===== config.mk =====
export PLATFORM = ihp-sg13g2
export DESIGN_NAME = reg_file_flat
export DESIGN_NICKNAME = d
export VERILOG_FILES = /design/src/rtl/beta_pkg.sv /design/src/rtl/reg_file_if.sv /design/src/rtl/reg_file.sv /design/src/flat_wrapper.sv
export SDC_FILE = /design/constraint.sdc
export NUM_CORES = 2
export LEC_CHECK = 0
export ABC_AREA = 1
export ABC_CLOCK_PERIOD_IN_PS = 2400
export BUFFER_PORTS_ARGS = -buffer_cell sg13g2_buf_4
export CAP_MARGIN = 20
export CORE_MARGIN = 20
export CORE_UTILIZATION = 65
export DETAILED_ROUTE_END_ITERATION = 10
export PLACE_DENSITY_LB_ADDON = 0.1
export SETUP_SLACK_MARGIN = 0.2
export SLEW_MARGIN = 0
export SYNTH_ARGS = -nofsm -noshare
export SYNTH_HDL_FRONTEND = slang
export SYNTH_SLANG_ARGS = --single-unit

===== constraint.sdc =====
create_clock -name clk -period 2.4 [get_ports clk]
set_clock_uncertainty 0.1 [all_clocks]
set_input_delay 0.36 -clock clk [delete_from_list [all_inputs] [get_ports clk]]
set_output_delay 0.36 -clock clk [all_outputs]
set_load 0.005 [all_outputs]

===== src/rtl/beta_pkg.sv =====
// Shared Beta datapath constants and types used by the register file.
package beta_pkg;

    localparam int DATA_WIDTH = 32;
    localparam int ADDR_WIDTH = 5;
    localparam int NUM_REGS   = 2 ** ADDR_WIDTH;

    typedef logic [DATA_WIDTH-1:0] word_t;
    typedef logic [ADDR_WIDTH-1:0] reg_addr_t;

    localparam reg_addr_t XP_ADDR   = reg_addr_t'(30);
    localparam reg_addr_t ZERO_ADDR = reg_addr_t'(31);

endpackage


===== src/rtl/reg_file_if.sv =====
// Decode/write-back side bundle of the register file: two read ports, one write port.
interface reg_file_if;
    import beta_pkg::*;

    logic      RegWrite;
    logic      RegDst;
    reg_addr_t ra;
    reg_addr_t rb;
    reg_addr_t rc;
    word_t     wdata;
    word_t     radata;
    word_t     rbdata;

    modport master (
        output RegWrite, RegDst, ra, rb, rc, wdata,
        input  radata, rbdata
    );

    modport slave (
        input  RegWrite, RegDst, ra, rb, rc, wdata,
        output radata, rbdata
    );

endinterface


===== src/rtl/reg_file.sv =====
// 32 x 32 Beta register file: combinational read ports A/B, one synchronous write port,
// R31 reads as zero and swallows writes, RegDst steers the write to the exception pointer.
module reg_file
    import beta_pkg::*;
(
    input logic         clk,
    input logic         rst_n,
    reg_file_if.slave   bus
);

    word_t     regs [NUM_REGS];
    reg_addr_t waddr;

    assign waddr = bus.RegDst ? XP_ADDR : bus.rc;

    always_ff @(posedge clk or negedge rst_n) begin
        if (!rst_n) begin
            for (int i = 0; i < NUM_REGS; i++) begin
                regs[i] <= '0;
            end
        end else if (bus.RegWrite && (waddr != ZERO_ADDR)) begin
            regs[waddr] <= bus.wdata;
        end
    end

    // No write bypass: a read of the register being written sees the old value until the edge.
    always_comb begin
        bus.radata = '0;
        bus.rbdata = '0;
        if (rst_n) begin
            if (bus.ra != ZERO_ADDR) bus.radata = regs[bus.ra];
            if (bus.rb != ZERO_ADDR) bus.rbdata = regs[bus.rb];
        end
    end

endmodule


===== src/flat_wrapper.sv =====
// flat-port wrapper written by rule: the top's interface ports become plain ports
module reg_file_flat import beta_pkg::*;
  (clk, rst_n, bus_RegWrite, bus_RegDst, bus_ra, bus_rb, bus_rc, bus_wdata, bus_radata, bus_rbdata);
  reg_file_if bus_i ();
  input logic clk;
  input logic rst_n;
  input wire logic [$bits(bus_i.RegWrite)-1:0] bus_RegWrite;
  input wire logic [$bits(bus_i.RegDst)-1:0] bus_RegDst;
  input wire logic [$bits(bus_i.ra)-1:0] bus_ra;
  input wire logic [$bits(bus_i.rb)-1:0] bus_rb;
  input wire logic [$bits(bus_i.rc)-1:0] bus_rc;
  input wire logic [$bits(bus_i.wdata)-1:0] bus_wdata;
  output wire logic [$bits(bus_i.radata)-1:0] bus_radata;
  output wire logic [$bits(bus_i.rbdata)-1:0] bus_rbdata;
  assign bus_i.RegWrite = bus_RegWrite;
  assign bus_i.RegDst = bus_RegDst;
  assign bus_i.ra = bus_ra;
  assign bus_i.rb = bus_rb;
  assign bus_i.rc = bus_rc;
  assign bus_i.wdata = bus_wdata;
  assign bus_radata = bus_i.radata;
  assign bus_rbdata = bus_i.rbdata;
  reg_file u_core (.clk(clk), .rst_n(rst_n), .bus(bus_i));
endmodule

== Yosys cells after proc, flatten, opt, wreduce, memory -nomap -nowiden ==
Index checks and enable logic that the tools add are counted.
Word-level totals
  register bits after elaboration: 1024
  input bits: 51
  output and inout port bits: 64
  logic and storage cells: 58
Cells by class
  order comparisons: 4
  equality and inequality tests: 3
  mux-type cells: 14
  bitwise logic cells: 3
  reductions and logical operators: 2
Operator list (number)
  $bwmux W1024: 1
  $bmux W32 S5: 2
  $mux W32: 9
  $demux W32 S5: 1
  $ge A6 B6 Y1 const B: 3
  $not A5 Y6: 3
  $ne A5 B5 Y1 const B: 3
  $lt A6 B1 Y1 const B: 1
  $mux W5: 1
  $logic_and A1 B1 Y1: 2

== Depth between registers and ports, before layout ==
  word-level depth: 7
  gate-level depth with buffers: 14
  gate-level depth less buffers: 11

== Least setup slack after synthesis ==
OpenSTA, ideal clock, no wires.
  path type: input to output
  from: in bus_ra[0]
  to: out bus_radata[1]
  data arrival time: 1.148 ns
  setup slack: 0.792 ns
  stages: 11
  buffers on the path: 5
  cells stage by stage: buf_8 -> inv_2 -> buf_8 -> buf_8 -> buf_8 -> buf_4 -> nand3_1 -> nand3_1 -> nand3_1 -> nand2_1 -> nor2b_1
On the way
  longest elaborated chain between the ends: 6
RTL lines
  start: declaration: RTL line flat_wrapper.sv:9  | input wire logic [$bits(bus_i.ra)-1:0] bus_ra;
  $not A5 Y6 (not written as such): RTL line reg_file.sv:31  | if (bus.ra != ZERO_ADDR) bus.radata = regs[bus.ra];
  $bmux W32 S5: RTL line reg_file.sv:31
  $mux W32 (not written as such) (2 in series): RTL line reg_file.sv:31
  $mux W32 (*): RTL line reg_file.sv:31
  $mux W32 (*): RTL line reg_file.sv:30  | if (rst_n) begin
  end: declaration: RTL line flat_wrapper.sv:13  | output wire logic [$bits(bus_i.radata)-1:0] bus_radata;
Mark *: on every way between the ends. The rest lies on a longest branch, timed or not. The select of a mux whose other input is x is not followed.

== Worst setup path in the final report ==
  from: in bus_rb[3]
  to: out bus_rbdata[10]
On the way
  longest elaborated chain between the ends: 6
RTL lines
  start: declaration: RTL line flat_wrapper.sv:10  | input wire logic [$bits(bus_i.rb)-1:0] bus_rb;
  $not A5 Y6 (not written as such): RTL line reg_file.sv:32  | if (bus.rb != ZERO_ADDR) bus.rbdata = regs[bus.rb];
  $bmux W32 S5: RTL line reg_file.sv:32
  $mux W32 (not written as such) (2 in series): RTL line reg_file.sv:32
  $mux W32 (*): RTL line reg_file.sv:32
  $mux W32 (*): RTL line reg_file.sv:30
  end: declaration: RTL line flat_wrapper.sv:14  | output wire logic [$bits(bus_i.rbdata)-1:0] bus_rbdata;
Marks and branches as above.

==> results.sh <==
export IMPL_powerDensity_nw_per_um2=369
export IMPL_initial_core_util_pct=65.6
export IMPL_nNetsFinal=10190
export IMPL_fin_area_sq_um=134000
export IMPL_hpwl_microns=281000
export IMPL_synth_area_leaders="dfrbpq_1 41%, nand2_1 19%, nand3_1 11%"
export IMPL_holdCritStartpoint="bus_wdata[20]"
export IMPL_finalMaxSlewViolations=0
export IMPL_numPortBuffers=114
export IMPL_coreArea_sq_um=181000
export IMPL_regToRegSetupSlack_ns=1.73
export IMPL_tap_cells=0
export IMPL_rows=112
export IMPL_drt_pass1_iter_count=6
export IMPL_yosysTopAreaCell="dfrbpq_1"
export IMPL_drive_gt1_share_pct=16.3
export IMPL_cp_start_kind="primary input"
export IMPL_synth_ff_type="dfrbpq_1"
export IMPL_route_detailed_drc=0
export IMPL_drv_cap=0
export IMPL_antenna_cells=0
export IMPL_num_vias=68301
export IMPL_holdPathEnd="u_core.regs[564]"
export IMPL_htreeDepth=5
export IMPL_power_frac_seq_pct=53.4
export IMPL_grt_max_degree=17
export IMPL_cts_sinks=992
export IMPL_status="finished, violations left"
export IMPL_design_die_area_sq_um=218000
export IMPL_setup_viol=0
export IMPL_synthCells=9122
export IMPL_cp_required_ns=1.94
export IMPL_yosysWarnings=1
export IMPL_end_kind="primary output"
export IMPL_hp_class="in2reg"
export IMPL_r2r_cells=3
export IMPL_p_switching_mw=10.7
export IMPL_yosys_register_bits=992
export IMPL_ios=115
export IMPL_slew_headroom_pct=78.2
export IMPL_drv_fanout=1
export IMPL_largest_register="u_core.regs"
export IMPL_drt_iter0_markers=6414
export IMPL_clkTransAtPathRegs_ns=0.02
export IMPL_final_util_pct=74.0
export IMPL_grt_overflow=0
export IMPL_antenna_found_initial=2
export IMPL_ir_drop_v=0.0174
export IMPL_worst_pin_slew_ns=0.546
export IMPL_synth_area_per_cell_sq_um=13.0
export IMPL_viasPerCell=6.74
export IMPL_die_h_microns=467
export IMPL_dpl_cell_area_sq_um=122000
export IMPL_grt_pass1_wl_microns=507000
export IMPL_synth_common_cells="3051 x nand2_1, 1393 x nand3_1, 992 x dfrbpq_1"
export IMPL_p_sw_share_pct=21.8
export IMPL_die_w_microns=467
export IMPL_rr_endpoint="u_core.regs[457]"
export IMPL_cts_buffers=173
export IMPL_wirelength_microns=356000
export IMPL_seq_area_frac_synth_pct=41.0
export IMPL_rr_startpoint="u_core.regs[457]"
export IMPL_clockPowerShare_pct=33.0
export IMPL_fmax_mhz=447
export IMPL_violations="max-fanout violations"
export IMPL_clkLatencyLatePin_ns=0.42
export IMPL_syn_area_sq_um=118000
export IMPL_min_path_cells=3
export IMPL_path_max_fanout=8
export IMPL_route_detailed_wl_per_inst_microns=35.1
export IMPL_grt_setup_unrepaired="yes"
export IMPL_grt_pass1_vias=63884
export IMPL_critPathArrivalTime_ns=1.78
export IMPL_path_class="in2out"
export IMPL_area_delta_synth_final_pct=12.8
export IMPL_p_int_mw=38.5
export IMPL_finalHoldViolCount=0
export IMPL_syn_nets=9173
export IMPL_grt_usage_pct=20.4
export IMPL_clockBufferDepth=4
export IMPL_yosys_area_top_type_share_pct=41.0
export IMPL_cts_tree="built"
export IMPL_antenna_left=0
export IMPL_fin_crit_ns=2.24
export IMPL_p_comb_share_pct=13.6
export IMPL_largest_register_ffs=992
export IMPL_setup_worst_path_start="bus_rb[3]"
export IMPL_power_leakage_nw=3830
export IMPL_gp_congestion=0.590
export IMPL_yosysMostFrequentCell="nand2_1"
export IMPL_root_buffer="buf_16"
export IMPL_synth_cell_types=23
export IMPL_reg_top3="u_core.regs (992)"
export IMPL_fin_crit_sh_pct=93.2
-- cell type report --
cell class | instances | area [sq um]
clock buffers | 177 | 8030
repair buffers | 1659 | 17700
inverters | 747 | 4170
fillers | 8471 | 47000
flip-flops and latches | 992 | 48600
multi-input cells | 6566 | 55100
-- layout by cell type (no fill, tap or decap) --
| cell | n |
|---|---|
| dlygate4sd3_1 | 19 |
| nor2b_2 | 52 |
| nor2_1 | 371 |
| inv_16 | 1 |
| inv_2 | 17 |
| nand2_2 | 586 |
| buf_8 | 143 |
| a21oi_2 | 23 |
| nor3_1 | 8 |
| inv_8 | 1 |
| buf_1 | 905 |
| dfrbpq_2 | 13 |
| a21oi_1 | 213 |
| nor2_2 | 35 |
| inv_4 | 6 |
| buf_4 | 273 |
| dfrbpq_1 | 979 |
| nor3_2 | 2 |
| inv_1 | 722 |
| buf_2 | 303 |
| o21ai_1 | 671 |
| nand2_1 | 2958 |
| nor2b_1 | 118 |
| nand2b_1 | 80 |
| a22oi_1 | 53 |
| nand4_1 | 1 |
| nor4_2 | 2 |
| nand3_1 | 1393 |
| buf_16 | 193 |
-- cell families after synthesis --
group                  after synthesis  share of synthesized area, %
buffers and inverters             1564                          13.1
AND/OR/NAND/NOR                   5606                          38.4
AO/OA/AOI/OAI                      960                          7.44
flip-flops                         992                          41.0
-- worst max-delay path, stage by stage --
cell	delay (ns)
buf_4	0.07
inv_1	0.06
buf_2	0.16
buf_8	0.14
buf_2	0.17
nand3_1	0.31
nand2_1	0.11
nand2_2	0.11
nor2b_1	0.08
buf_2	0.11
buf_4	0.10
-- timing repair --
item / CTS / global route
setup buffers: 9 / 20
gates resized for setup: 270 / 360
setup endpoints to repair: 64 / 64
hold buffers: 19 / 0
endpoints found under the hold margin: 67 / 0
pin swaps: 36 / 73
-- metrics by stage --
stage / std cells / hold WS, ns / TNS [ns] / power, mW / worst slack (ns)
6_report: 10141 / 0.0794 / 0 / 49.3 / 0.162
5_1_grt: 10141 / 0.0145 / 0 / 50.3 / 0.134
4_1_cts: 10121 / 0.000572 / 0 / 48.6 / 0.169
3_5_place_dp: 9916 / 0.179 / -2.73 / 32.4 / -0.401
3_3_place_gp: 9916 / 0.176 / -2.78 / 32.2 / -0.418
2_1_floorplan: 9122 / 0.165 / 0 / 30.0 / 0.792
-- routing by layer --
layer | share of wire [%] | up-vias | wire, microns | global-route usage [%]
Metal5 | 1.8 | - | 6370 | 0.841
Metal3 | 49 | 4836 | 174000 | 36.6
Metal2 | 39 | 31569 | 140000 | 42.5
Metal1 | - | 31518 | - | -
Metal4 | 10 | 378 | 36100 | 2.17
-- power by group through the flow --
| stage | registers, mW | logic, mW | clock network, mW |
|---|---|---|---|
| floorplan | 26.0 | 3.92 | 0 |
| CTS | 26.2 | 6.27 | 16.1 |
| global placement | 26.3 | 5.89 | 0 |
| detailed placement | 26.4 | 6.06 | 0 |
| global route | 26.4 | 7.20 | 16.7 |
| finish | 26.3 | 6.70 | 16.3 |
-- worst max-delay path by stage --
stage / end / slack (ns) / depth (start not counted)
finish: bus_rbdata[10] / 0.16 / 11
floorplan: bus_radata[1] / 0.79 / 11
detailed placement: bus_rbdata[27] / -0.40 / 12
CTS: bus_rbdata[27] / 0.17 / 14
global route: bus_rbdata[28] / 0.13 / 13
global placement: bus_rbdata[27] / -0.42 / 12
Note: power is estimated with default switching activity, not from simulation.
